<file path="src/rtl/uart_pkg.sv">
// Shared definitions for the UART sample framer.
// Holds the framer FSM encoding, the default sync marker and the sample payload layout.
package uart_pkg;

  localparam int unsigned BYTE_W   = 8;
  localparam int unsigned SAMPLE_W = 16;

  localparam logic [BYTE_W-1:0] SYNC_BYTE_DEFAULT = 8'hA5;

  // Frame parser states
  typedef enum logic [2:0] {
    HUNT = 3'd0,
    LO   = 3'd1,
    HI   = 3'd2,
    CSUM = 3'd3,
    HOLD = 3'd4
  } state_t;

  // One little-endian audio sample as stored in the frame buffer
  typedef struct packed {
    logic [BYTE_W-1:0] hi;
    logic [BYTE_W-1:0] lo;
  } sample_t;

endpackage

</file>
<file path="src/rtl/uart_sample_framer_if.sv">
// Byte-stream, frame-status and read-port bundle of the UART sample framer.
// Signals:
//   byte_valid/byte_data : received byte strobe and value (from uart_rx)
//   frame_valid          : a checked frame is held in the buffer
//   frame_ack            : consumer releases the held frame
//   rd_addr/rd_data      : random-access sample read, 1-cycle latency
//   csum_err/overrun/timeout : one-cycle status pulses
// Modports: slave = framer, master = producer/consumer side.
interface uart_sample_framer_if #(
  parameter int unsigned FRAME_SAMPLES = 64
) ();

  localparam int unsigned ADDR_W = $clog2(FRAME_SAMPLES);

  logic                          byte_valid;
  logic [uart_pkg::BYTE_W-1:0]   byte_data;
  logic                          frame_valid;
  logic                          frame_ack;
  logic [ADDR_W-1:0]             rd_addr;
  logic [uart_pkg::SAMPLE_W-1:0] rd_data;
  logic                          csum_err;
  logic                          overrun;
  logic                          timeout;

  modport slave (
    input  byte_valid, byte_data, frame_ack, rd_addr,
    output frame_valid, rd_data, csum_err, overrun, timeout
  );

  modport master (
    output byte_valid, byte_data, frame_ack, rd_addr,
    input  frame_valid, rd_data, csum_err, overrun, timeout
  );

endinterface

</file>
<file path="src/rtl/frame_buffer_ram.sv">
// Simple dual-port sample buffer: one write port, one registered read port.
// Ports:
//   clk, resetn       : clock and async active-low reset (read register only)
//   wr_en/wr_addr/wr_data : synchronous sample write
//   rd_addr/rd_data   : registered read, 1-cycle latency
module frame_buffer_ram
  import uart_pkg::*;
#(
  parameter int unsigned DEPTH = 64,
  localparam int unsigned ADDR_W = $clog2(DEPTH)
) (
  input  logic                clk,
  input  logic                resetn,
  input  logic                wr_en,
  input  logic [ADDR_W-1:0]   wr_addr,
  input  logic [SAMPLE_W-1:0] wr_data,
  input  logic [ADDR_W-1:0]   rd_addr,
  output logic [SAMPLE_W-1:0] rd_data
);

  logic [SAMPLE_W-1:0] mem [DEPTH];

  // Storage array has no reset so it maps onto block RAM
  always_ff @(posedge clk) begin
    if (wr_en) begin
      mem[wr_addr] <= wr_data;
    end
  end

  // Read output register; a same-cycle write to rd_addr returns the old word
  always_ff @(posedge clk or negedge resetn) begin
    if (!resetn) begin
      rd_data <= '0;
    end else begin
      rd_data <= mem[rd_addr];
    end
  end

endmodule

</file>
<file path="src/rtl/uart_sample_framer.sv">
// Frame parser behind uart_rx: hunts for the sync byte, assembles little-endian
// 16-bit samples into a frame buffer, checks the XOR checksum and holds good
// frames until the consumer acknowledges them.
// Ports:
//   clk, resetn : clock, async active-low reset
//   bus (slave) : byte stream in, frame status/pulses out, sample read port
module uart_sample_framer
  import uart_pkg::*;
#(
  parameter int unsigned        FRAME_SAMPLES  = 64,
  parameter int unsigned        TIMEOUT_CYCLES = 4400,
  parameter logic [BYTE_W-1:0]  SYNC_BYTE      = SYNC_BYTE_DEFAULT
) (
  input  logic                 clk,
  input  logic                 resetn,
  uart_sample_framer_if.slave  bus
);

  localparam int unsigned ADDR_W = $clog2(FRAME_SAMPLES);
  localparam int unsigned TMO_W  = $clog2(TIMEOUT_CYCLES + 1);

  localparam logic [ADDR_W-1:0] LAST_IDX = ADDR_W'(FRAME_SAMPLES - 1);
  localparam logic [TMO_W-1:0]  TMO_LAST = TMO_W'(TIMEOUT_CYCLES - 1);

  state_t              state_q, state_d;
  logic [ADDR_W-1:0]   idx_q, idx_d;
  logic [BYTE_W-1:0]   lo_q, lo_d;
  logic [BYTE_W-1:0]   xor_q, xor_d;
  logic [TMO_W-1:0]    tmo_q, tmo_d;
  logic                frame_valid_q;
  logic                csum_err_q, csum_err_d;
  logic                overrun_q, overrun_d;
  logic                timeout_q, timeout_d;

  logic                wr_en_c;
  sample_t             wr_data_c;
  logic [SAMPLE_W-1:0] rd_data_c;

  logic                in_frame_c;
  logic                is_sync_c;

  assign in_frame_c = (state_q == LO) || (state_q == HI) || (state_q == CSUM);
  assign is_sync_c  = bus.byte_valid && (bus.byte_data == SYNC_BYTE);

  // Next-state, datapath and status-pulse logic
  always_comb begin
    state_d    = state_q;
    idx_d      = idx_q;
    lo_d       = lo_q;
    xor_d      = xor_q;
    tmo_d      = tmo_q;
    csum_err_d = 1'b0;
    overrun_d  = 1'b0;
    timeout_d  = 1'b0;
    wr_en_c    = 1'b0;
    wr_data_c  = '{hi: bus.byte_data, lo: lo_q};

    // Idle-gap watchdog inside a frame; any accepted byte restarts it
    if (in_frame_c) begin
      if (bus.byte_valid) begin
        tmo_d = '0;
      end else if (tmo_q == TMO_LAST) begin
        timeout_d = 1'b1;
        state_d   = HUNT;
      end else begin
        tmo_d = tmo_q + TMO_W'(1);
      end
    end

    case (state_q)
      HUNT: begin
        if (is_sync_c) begin
          idx_d   = '0;
          xor_d   = '0;
          tmo_d   = '0;
          state_d = LO;
        end
      end
      LO: begin
        if (bus.byte_valid) begin
          lo_d    = bus.byte_data;
          xor_d   = xor_q ^ bus.byte_data;
          state_d = HI;
        end
      end
      HI: begin
        if (bus.byte_valid) begin
          wr_en_c = 1'b1;
          xor_d   = xor_q ^ bus.byte_data;
          if (idx_q == LAST_IDX) begin
            state_d = CSUM;
          end else begin
            idx_d   = idx_q + ADDR_W'(1);
            state_d = LO;
          end
        end
      end
      CSUM: begin
        if (bus.byte_valid) begin
          if (bus.byte_data == xor_q) begin
            state_d = HOLD;
          end else begin
            csum_err_d = 1'b1;
            state_d    = HUNT;
          end
        end
      end
      HOLD: begin
        // Ack wins over a coincident byte, so a sync in that cycle is not an overrun
        if (bus.frame_ack) begin
          state_d = HUNT;
        end else if (is_sync_c) begin
          overrun_d = 1'b1;
        end
      end
      default: begin
        state_d = HUNT;
      end
    endcase
  end

  // State and registered outputs
  always_ff @(posedge clk or negedge resetn) begin
    if (!resetn) begin
      state_q       <= HUNT;
      idx_q         <= '0;
      lo_q          <= '0;
      xor_q         <= '0;
      tmo_q         <= '0;
      frame_valid_q <= 1'b0;
      csum_err_q    <= 1'b0;
      overrun_q     <= 1'b0;
      timeout_q     <= 1'b0;
    end else begin
      state_q       <= state_d;
      idx_q         <= idx_d;
      lo_q          <= lo_d;
      xor_q         <= xor_d;
      tmo_q         <= tmo_d;
      frame_valid_q <= (state_d == HOLD);
      csum_err_q    <= csum_err_d;
      overrun_q     <= overrun_d;
      timeout_q     <= timeout_d;
    end
  end

  frame_buffer_ram #(
    .DEPTH (FRAME_SAMPLES)
  ) u_ram (
    .clk     (clk),
    .resetn  (resetn),
    .wr_en   (wr_en_c),
    .wr_addr (idx_q),
    .wr_data (wr_data_c),
    .rd_addr (bus.rd_addr),
    .rd_data (rd_data_c)
  );

  assign bus.frame_valid = frame_valid_q;
  assign bus.rd_data     = rd_data_c;
  assign bus.csum_err    = csum_err_q;
  assign bus.overrun     = overrun_q;
  assign bus.timeout     = timeout_q;

endmodule

</file>
<file path="src/flat_wrapper.sv">
// flat-port wrapper written by rule: the top's interface ports become plain ports
module uart_sample_framer_flat import uart_pkg::*;
#(
  parameter int unsigned        FRAME_SAMPLES  = 64,
  parameter int unsigned        TIMEOUT_CYCLES = 4400,
  parameter logic [BYTE_W-1:0]  SYNC_BYTE      = SYNC_BYTE_DEFAULT
)
  (clk, resetn, bus_byte_valid, bus_byte_data, bus_frame_ack, bus_rd_addr, bus_frame_valid, bus_rd_data, bus_csum_err, bus_overrun, bus_timeout);
  uart_sample_framer_if #(.FRAME_SAMPLES(FRAME_SAMPLES)) bus_i ();
  input  logic clk;
  input  logic resetn;
  input wire logic [$bits(bus_i.byte_valid)-1:0] bus_byte_valid;
  input wire logic [$bits(bus_i.byte_data)-1:0] bus_byte_data;
  input wire logic [$bits(bus_i.frame_ack)-1:0] bus_frame_ack;
  input wire logic [$bits(bus_i.rd_addr)-1:0] bus_rd_addr;
  output wire logic [$bits(bus_i.frame_valid)-1:0] bus_frame_valid;
  output wire logic [$bits(bus_i.rd_data)-1:0] bus_rd_data;
  output wire logic [$bits(bus_i.csum_err)-1:0] bus_csum_err;
  output wire logic [$bits(bus_i.overrun)-1:0] bus_overrun;
  output wire logic [$bits(bus_i.timeout)-1:0] bus_timeout;
  assign bus_i.byte_valid = bus_byte_valid;
  assign bus_i.byte_data = bus_byte_data;
  assign bus_i.frame_ack = bus_frame_ack;
  assign bus_i.rd_addr = bus_rd_addr;
  assign bus_frame_valid = bus_i.frame_valid;
  assign bus_rd_data = bus_i.rd_data;
  assign bus_csum_err = bus_i.csum_err;
  assign bus_overrun = bus_i.overrun;
  assign bus_timeout = bus_i.timeout;
  uart_sample_framer #(.FRAME_SAMPLES(FRAME_SAMPLES), .TIMEOUT_CYCLES(TIMEOUT_CYCLES), .SYNC_BYTE(SYNC_BYTE)) u_core (.clk(clk), .resetn(resetn), .bus(bus_i));
endmodule
</file>
<file path="config.mk">
export PLATFORM = ihp-sg13g2
export DESIGN_NAME = uart_sample_framer_flat
export DESIGN_NICKNAME = d
export VERILOG_FILES = /design/src/rtl/uart_pkg.sv /design/src/rtl/uart_sample_framer_if.sv /design/src/rtl/frame_buffer_ram.sv /design/src/rtl/uart_sample_framer.sv /design/src/flat_wrapper.sv
export SDC_FILE = /design/constraint.sdc
export NUM_CORES = 1
export LEC_CHECK = 0
export BUFFER_PORTS_ARGS = -buffer_cell sg13g2_buf_2
export CAP_MARGIN = 10
export CORE_UTILIZATION = 55
export CTS_CLUSTER_SIZE = 5
export DETAILED_ROUTE_END_ITERATION = 10
export PLACE_DENSITY = 0.79
export SYNTH_ARGS = -nofsm -noshare
export SYNTH_HDL_FRONTEND = slang
export SYNTH_SLANG_ARGS = --single-unit
</file>
<file path="constraint.sdc">
create_clock -name clk -period 2.1 [get_ports clk]
set_input_delay 0.21 -clock clk [delete_from_list [all_inputs] [get_ports clk]]
set_output_delay 0.21 -clock clk [all_outputs]
set_load 0.01 [all_outputs]
</file>
* Word level (Yosys, flattened, before mapping)
Memory sizes are Yosys's and may differ from the RTL's. A register that Yosys moved wholly into a read port is not among the register bits.
Cells that the tools add are included.
Widths: inputs -> output; s select.
** Cells by class
- Divide/modulo/power cells :: 0
- Mux-type cells :: 36
- Bitwise gates (word level) :: 1
- Shift operators :: 0
- Reduce and logical (&&, ||, !) cells :: 11
- $add $sub $neg :: 2
- Equal/unequal tests :: 13
- $mul :: 0
- $lt $le $gt $ge :: 0
** Operator list (number)
- $mux 13 :: 5
- $mux 3 :: 9
- $mux 6 :: 3
- $mux 8 :: 2
- $pmux 8 s2 :: 1
- $pmux 3 s5 :: 1
- $add 13x1->13 const B :: 1
- $eq 13x13->1 const B :: 1
- $mux 1 :: 13
- $pmux 6 s2 :: 1
- $eq 8x8->1 :: 1
- $eq 8x8->1 const B :: 1
- $xor 8x8->8 :: 1
- $add 6x1->6 const B :: 1
- $eq 3x2->1 const B :: 2
- $eq 3x3->1 const B :: 2
- $eq 6x6->1 const B :: 1
- $ne 2x1->1 const B :: 2
- $ne 2x2->1 const B :: 2
- $reduce_and 4->1 :: 1
- $reduce_bool 2->1 :: 2
- $eq 3x1->1 const B :: 1
- $logic_not 3->1 :: 1
- $reduce_and 3->1 :: 1
- other kinds (6) :: 7
** Storage, ports and cells
- Input port bits :: 18
- Latch bits :: 0
- Memories kept :: 1
- RAM bits :: 1024
- Output and inout bits :: 20
- Flip-flop bits (word level) :: 42
- ROM bits :: 0
- Logic and storage cells :: 73
** Memories
- u_core.u_ram.mem :: words 64, bits a word 16, rd ports 1, clocked after Yosys merged registers in 1, wr ports 1, RTL line frame_buffer_ram.sv:21 : logic [SAMPLE_W-1:0] mem [DEPTH];

* Depth between registers and ports, before layout
Gate-level depths: netlist (run 1).
- Depth in word-level cells :: 7
- Depth in mapped cells :: 12
- Depth with buffers taken out :: 6

* Modules after synthesis
A second synthesis (run 1) with hierarchy kept.
** Unflattened totals
- Cells, all modules :: 3383
- Area, all modules :: 94612.4 um^2
** Modules (own cells, without submodules)
- frame_buffer_ram :: seq. area each 50948.4 um^2, instances 1, area an instance 90530.4 um^2, cells each 3130
- uart_sample_framer :: seq. area each 2008.5 um^2, instances 1, area an instance 4082.0 um^2, cells each 253

* Worst setup path after synthesis (run 1)
Ideal clock, no wire load.
- Path type :: input to register
- Start point :: input port bus_rd_addr[2]
- End point :: register u_core.u_ram.rd_data[11] (read register of u_core.u_ram.mem)
- Stages :: 7
- Arrival time :: 1.334 ns
- Data required time :: 1.977 ns
- Buffers on the path :: 4
- Library setup time :: 0.123 ns
- Path slack :: 0.643 ns
- Cells stage by stage :: buf_2 > buf_4 > buf_4 > buf_4 > mux4_1 > mux4_1 > mux4_1
** RTL lines
- from (decl) :: RTL line flat_wrapper.sv:15 : input wire logic [$bits(bus_i.rd_addr)-1:0] bus_rd_addr;
- to (decl) :: RTL line frame_buffer_ram.sv:18 : output logic [SAMPLE_W-1:0] rd_data

* Worst setup path in the final report (run 1)
- Start point :: register u_core.state_q[0]
- End point :: memory u_core.u_ram.mem[44][15]
** On the way
- Longest elaborated chain between the ends :: 4
** Ends and longest elaborated chain
- from (decl) :: RTL line uart_sample_framer.sv:25 : state_t state_q, state_d;
- from (signal assigned) :: RTL line uart_sample_framer.sv:135 : state_q <= state_d;
- $eq 3x2->1 :: RTL line uart_sample_framer.sv:70 : case (state_q)
- $mux 1 :: RTL line uart_sample_framer.sv:70
- $mux 1 :: RTL line frame_buffer_ram.sv:25 : if (wr_en) begin
- $mux 1 (not written as such) :: RTL line frame_buffer_ram.sv:26 : mem[wr_addr] <= wr_data;
- to (decl) :: RTL line frame_buffer_ram.sv:21
No other way between the ends.

==> impl_metrics.tcl, run 1 <==
set metrics [dict create \
    layout_common_cells "dfrbpq_1, mux2_1, tiehi" \
    crit_path_max_incr_delay_ps 410 \
    cts_tree "done" \
    skew_ps 28.2 \
    grt_pass1_wl_mm 267 \
    cp-start-kind "flip-flop" \
    antenna_found_initial 2 \
    nets 4758 \
    hold_path.startpoint "bus_byte_data[0]" \
    rows 108 \
    status "finished with violations" \
    hold_depth 3 \
    avgRoutedWirePerCell_um 38.7 \
    numClockSinks 1081 \
    r2r_slack_ps 190 \
    syn2layout_area_growth_pct 21.4 \
    r2r-start "u_core.state_q[0]$_DFF_PN0_" \
    regArea_um2 53000 \
    clock_path_buffers 4 \
    place_congestion 0.477 \
    insertion_delay_ps 440 \
    slowest_stage "nand2b_1" \
    dp_hpwl_mm 136 \
    vias 29988 \
    finalPower_mw 60.8 \
    io_buffers 37 \
    finalCriticalPeriod_ps 1910 \
    num_io_pins 38 \
    grt_pass1_vias 32420 \
    period_share 0.911 \
    finalHoldViolCount 0 \
    p_leak_nw 4420 \
    synth_seq_cells 1081 \
    worstPathCellList "nor2b_2 > nand3_1 > nor3_1 > buf_1 > nand2b_1 > buf_2 > mux2_1" \
    crit_arrival_ps 2210 \
    critPathCaptureType "flip-flop" \
    firstDrtPassIters 5 \
    fmax_mhz 523 \
    ys_seq_area_frac 0.569 \
    grt_max_degree 17 \
    antennaDiodeCount 0 \
    synth_warnings 1 \
    max_slew_margin 0.813 \
    drc 0 \
    worst-slew-pin-transition_ps 470 \
    ant_nets 0 \
    min_to "u_core.xor_q[0]$_DFFE_PN0P_" \
    drive_gt1_frac 0.116 \
    violations "fanout limit" \
    die_w_um 446 \
    yosysUniqueCellTypes 38 \
    postCtsSetupBuffers 0 \
    cts-buffers-inserted 266 \
    setup_viol 0 \
    synth_area_um2 93000 \
    synthTopCellsByArea "dfrbpq_1, mux2_1, mux4_1, buf_8, buf_4" \
    slew_viol_final 0 \
    cts_resized 0 \
    yosys.area.top_type "dfrbpq_1" \
    wirelength_mm 184 \
    core-area_um2 168000 \
    grt_overflow_total 0 \
    via_per_inst 6.32 \
    syn_inst 3234 \
    start_util 0.554 \
    die_y_um 446 \
    worstRegToRegCells 7 \
    p_per_area_nw_per_um2 538 \
    setup_tns_ps 0 \
    final_util 0.673 \
    root_buffer "buf_16" \
    synth_area_per_cell_um2 28.8 \
    die-area_um2 199000 \
    grt_usage 0.118 \
    final_common_cell "dfrbpq_1" \
    cp_max_fo 8 \
    rr_endpoint "u_core.u_ram.mem[44][15]$_DFFE_PP_" \
    min_path_type "input pin to flip-flop" \
    path_class "flip-flop to flip-flop" \
    irDropWorstVdd_uv 6700 \
    netlist.area_leader.share 0.569 \
    path_clk_slew_ps 20 \
    crit_required_ps 2400 \
    drt-initial-drc-count 1590 \
    n_tap_cell 0 \
    drv_fanout 1 \
    grt_setup_unrepaired "no" \
    htreeDepth 5 \
    fill_cells 6647 \
    multi_input_area_um2 34300 \
    maxCapViolCount 0 \
]
==> metrics by stage <==
step,hold WS (ps),setup WS (ps),instance area [µm²],std cells
2_1_floorplan,286,643,100000,4257
3_3_place_gp,295,113,100000,4468
3_5_place_dp,304,130,100000,4468
4_1_cts,64.3,262,113000,4747
5_1_grt,18.4,62.3,113000,4747
6_report,131,188,113000,4747
==> synth_stat cells <==
library cell  count
mux2_1         1050
or2_1             4
nand2b_1         36
nor2_2            9
dfrbpq_1       1081
buf_16           17
or4_1             1
nand4_1           9
mux4_1          301
buf_8            90
nor2_1           55
a22oi_1          16
nand3_1          15
nor3_1            7
or3_1             3
a221oi_1          7
buf_1           142
nand3b_1          1
nor3_2            1
nor2b_1          25
and3_1            4
nand2b_2          1
and2_1           16
xnor2_1           2
buf_2            58
nor4_2            3
inv_2             2
nand2_2          13
inv_1             9
a21oi_1          28
nor4_1            4
buf_4            88
nor2b_2           4
nand2_1          45
xor2_1           15
o21ai_1          70
tiehi             1
and4_1            1
==> state kept, by name, summed over array words and instances, names as in the netlist <==
signal,cells
u_core.u_ram.mem,1024
u_core.u_ram.rd_data,16
u_core.tmo_q,13
u_core.lo_q,8
u_core.xor_q,8
u_core.idx_q,6
u_core.state_q,2
u_core.bus.csum_err,1
u_core.bus.frame_valid,1
u_core.bus.overrun,1
u_core.bus.timeout,1
==> routing by layer <==
| metal | global-route usage | wire length (µm) | vias to the layer above |
|---|---|---|---|
| Metal5 | 0 | 37 | - |
| Metal4 | 0.00586 | 7080 | 4 |
| Metal3 | 0.196 | 82900 | 685 |
| Metal2 | 0.279 | 93600 | 14261 |
| Metal1 | - | - | 15038 |
==> cell type report <==
| cell class | instances | area share |
|---|---|---|
| Tie cell | 1024 | 0.0658 |
| Multi-Input combinational cell | 1746 | 0.303 |
| Clock inverter | 1 | 0.0000482 |
| Clock buffer | 274 | 0.110 |
| Timing Repair Buffer | 610 | 0.0510 |
| Sequential cell | 1081 | 0.469 |
| Inverter | 11 | 0.000563 |
==> report_power, final <==
group	switching [mW]	total (mW)	internal, mW
clock	7.60	26.5	18.9
combinational	2.60	4.46	1.87
sequential	0.569	29.8	29.3
==> kinds of logic after synthesis <==
logic type,synth area share
multiplexers,0.328
flip-flops,0.569
buffers and inverters,0.0623
AND/OR/NAND/NOR,0.0249
AO/OA/AOI/OAI,0.0125
XOR/XNOR,0.00265
other,0.0000780
==> critical path, delay by kind of cell (launching register included) <==
family	cells	cell delay [ps]
flops	1	270
buf+inv	2	480
simple gates	4	870
mux	1	150
==> worst max-delay path by stage <==
stage | startpoint | to
floorplan | bus_rd_addr[2] | u_core.u_ram.rd_data[11]$_DFF_PN0_
global placement | bus_rd_addr[0] | u_core.u_ram.rd_data[14]$_DFF_PN0_
detailed placement | bus_rd_addr[0] | u_core.u_ram.rd_data[9]$_DFF_PN0_
CTS | u_core.state_q[0]$_DFF_PN0_ | u_core.u_ram.mem[44][6]$_DFFE_PP_
global route | u_core.state_q[0]$_DFF_PN0_ | u_core.u_ram.mem[44][6]$_DFFE_PP_
finish | u_core.state_q[0]$_DFF_PN0_ | u_core.u_ram.mem[44][15]$_DFFE_PP_
==> timing repair <==
item / CTS / global route
hold buffers: 4 / 0
hold endpoints to repair: 6 / 0
endpoints found under the setup margin: 0 / 0
Note: power is estimated with default switching activity, not from simulation.
==> run 2, diff against run 1 <==
Settings changed: BUFFER_PORTS_ARGS -buffer_cell sg13g2_buf_2 to not set, DONT_BUFFER_PORTS set to 1.
==> run 2 against run 1 <==
Net effect:
- worst hold slack lost 170 ps
- cell count shrank 2.2%
- the flow finishes with violations (hold timing, fanout limit)
- largest cell class unchanged
- combinational power shrank 8.3%
- clock skew grew 2.0 ps
- critical endpoint is now u_core.u_ram.mem[31][11]$_DFFE_PP_
- first-iteration DRC count grew 5.8%
- critical path depth is the same
- highest routed layer unchanged
- via count shrank 0.45%
==> impl_metrics.tcl, run 2 (synthesis gave the netlist of run 1 again) <==
set metrics [dict create \
    path_clk_slew_ps 20 \
    core-area_um2 168000 \
    slew_viol_final 0 \
    period_share 0.945 \
    root_buffer "buf_16" \
    rr_endpoint "u_core.u_ram.mem[31][11]$_DFFE_PP_" \
    cp_top_family "simple AND/OR/NAND/NOR gates" \
    n_tap_cell 0 \
    drt-initial-drc-count 1682 \
    slowest_stage "nor2_1" \
    nets 4573 \
    path_class "flip-flop to flip-flop" \
    max_slew_margin 0.804 \
    p_per_area_nw_per_um2 540 \
    crit_required_ps 2410 \
    clkPwrFrac 0.439 \
    crit_arrival_ps 2290 \
    place_congestion 0.451 \
    final_common_cell "dfrbpq_1" \
    io_buffers 0 \
    firstDrtPassIters 5 \
    maxCapViolCount 0 \
    cp_max_fo 8 \
    grt_setup_unrepaired "yes" \
    worst-slew-pin-transition_ps 491 \
    p_leak_nw 4450 \
    ant_nets 0 \
    num_io_pins 38 \
    rows 108 \
    grt_usage 0.117 \
    p_switching_mw 10.4 \
    drive_gt1_frac 0.0905 \
    antenna_found_initial 7 \
    min_path_type "input pin to flip-flop" \
    irDropWorstVdd_uv 7250 \
    largest-register "u_core.u_ram.mem" \
    finalCriticalPeriod_ps 1980 \
    dp_worst_setup_slack_ps -209 \
    crit_start "u_core.state_q[0]$_DFF_PN0_" \
    fmax_mhz 504 \
    crit_path_max_incr_delay_ps 340 \
    p_int_mw 49.9 \
    cts_tree "done" \
    drc 0 \
    cp.buffers_inverters 2 \
    cp.depth 7 \
    grt_max_degree 243 \
    numClockSinks 1081 \
    pwr-share-comb 0.068 \
    die_y_um 446 \
    grt_pass1_wl_mm 264 \
    finalPower_mw 60.4 \
    syn2layout_area_growth_pct 20.3 \
    worstRegToRegCells 7 \
    dp_hpwl_mm 113 \
    htreeDepth 5 \
    wirelength_mm 191 \
    cts-buffers-inserted 266 \
    clock_path_buffers 4 \
    largest_reg_flops 1024 \
    grt_pass1_vias 30997 \
    vias 29854 \
    insertion_delay_ps 440 \
    endpoint "u_core.u_ram.mem[31][11]$_DFFE_PP_" \
    setup_viol 0 \
    layout_common_cells "dfrbpq_1, mux2_1, tiehi" \
    grt_overflow_total 0 \
    avgRoutedWirePerCell_um 41.0 \
    die_w_um 446 \
    r2r-start "u_core.state_q[0]$_DFF_PN0_" \
    r2r_slack_ps 120 \
    skew_ps 30.1 \
    finalHoldViolCount 68 \
    violations "hold timing, fanout limit" \
    cp-start-kind "flip-flop" \
    fin_hold_ws_ps -33.9 \
    drv_fanout 5 \
    p_seq_frac 0.493 \
    setup_ws_ps 116 \
    via_per_inst 6.43 \
    start_util 0.554 \
    switching_share 0.173 \
    status "finished with violations" \
    die-area_um2 199000 \
    largestRegisters "u_core.u_ram.mem (1024), u_core.u_ram.rd_data (16), u_core.tmo_q (13)" \
    worstPathCellList "nor2b_2 > and2_1 > nand4_1 > buf_1 > nor2_1 > buf_2 > mux2_1" \
    critPathCaptureType "flip-flop" \
]
-- run 2: changes by cell type in the layout (fill, tap and decap cells not counted), sizes merged --
cell and change:
dlygate4sd3 +55, antennanp +82, buf -240
-- run 2: worst min-delay path by stage --
stage               slack, ps                            endpoint                         from  depth (start not counted)
floorplan                 290         u_core.xor_q[0]$_DFFE_PN0P_  u_core.xor_q[0]$_DFFE_PN0P_                          2
global placement          300         u_core.xor_q[6]$_DFFE_PN0P_  u_core.xor_q[6]$_DFFE_PN0P_                          2
detailed placement        310         u_core.xor_q[0]$_DFFE_PN0P_  u_core.xor_q[0]$_DFFE_PN0P_                          2
CTS                       0.6  u_core.u_ram.mem[10][11]$_DFFE_PP_             bus_byte_data[3]                          1
global route               -3         u_core.xor_q[7]$_DFFE_PN0P_             bus_byte_data[7]                          3
finish                    -30   u_core.u_ram.mem[28][9]$_DFFE_PP_             bus_byte_data[1]                          1
-- run 2: routing by layer --
layer	part of all wire	GRT usage	wire, µm
Metal2	0.51	0.277	97600
Metal3	0.45	0.194	85200
Metal4	0.039	0.00590	7400
Metal5	0.0019	0.000428	359
-- run 2: repair_timing --
action | 4_1_cts | 5_1_grt
gates resized for setup | 0 | 2
setup endpoints to repair | 0 | 18
endpoints found under the hold margin | 270 | 53
hold buffers | 35 | 24
setup buffers | 0 | 11
-- run 2: worst reg2reg max path: cells and delay by family, from the launching register on --
| family | cells | stage delay (ps) |
|---|---|---|
| DFF | 1 | 240 |
| and+or+nand+nor | 4 | 910 |
| buffers and inverters | 2 | 490 |
| muxes | 1 | 210 |
-- run 2: power groups by stage --
stage          Clock (mW)  Combinational (mW)  Sequential (mW)
6_report             26.5                4.09             29.8
4_1_cts              26.4                3.97             29.8
5_1_grt              27.3                4.55             29.9
2_1_floorplan           0                3.26             29.7
3_5_place_dp            0                3.77             30.0
3_3_place_gp            0                3.70             30.0
-- run 2: metrics by stage --
stage	instance area, µm²	hold WS (ps)	TNS [ps]	utilization	cells
6_report	112000	-33.9	0	0.667	4644
5_1_grt	112000	-3.34	-10.9	0.666	4612
4_1_cts	111000	0.592	0	0.659	4475
3_5_place_dp	97500	305	-316	0.581	4165
3_3_place_gp	97500	296	-660	0.581	4165
2_1_floorplan	100000	286	0	-	4257
-- run 2: layout make-up --
class                           count  area, µm²
Antenna cell                       82        446
Fill cell                        6767      55900
Tie cell                         1024       7430
Sequential cell                  1081      53000
Timing Repair Buffer              425       4270
Inverter                           11       63.5
Clock inverter                      1       5.44
Clock buffer                      274      12400
Multi-Input combinational cell   1746      34300
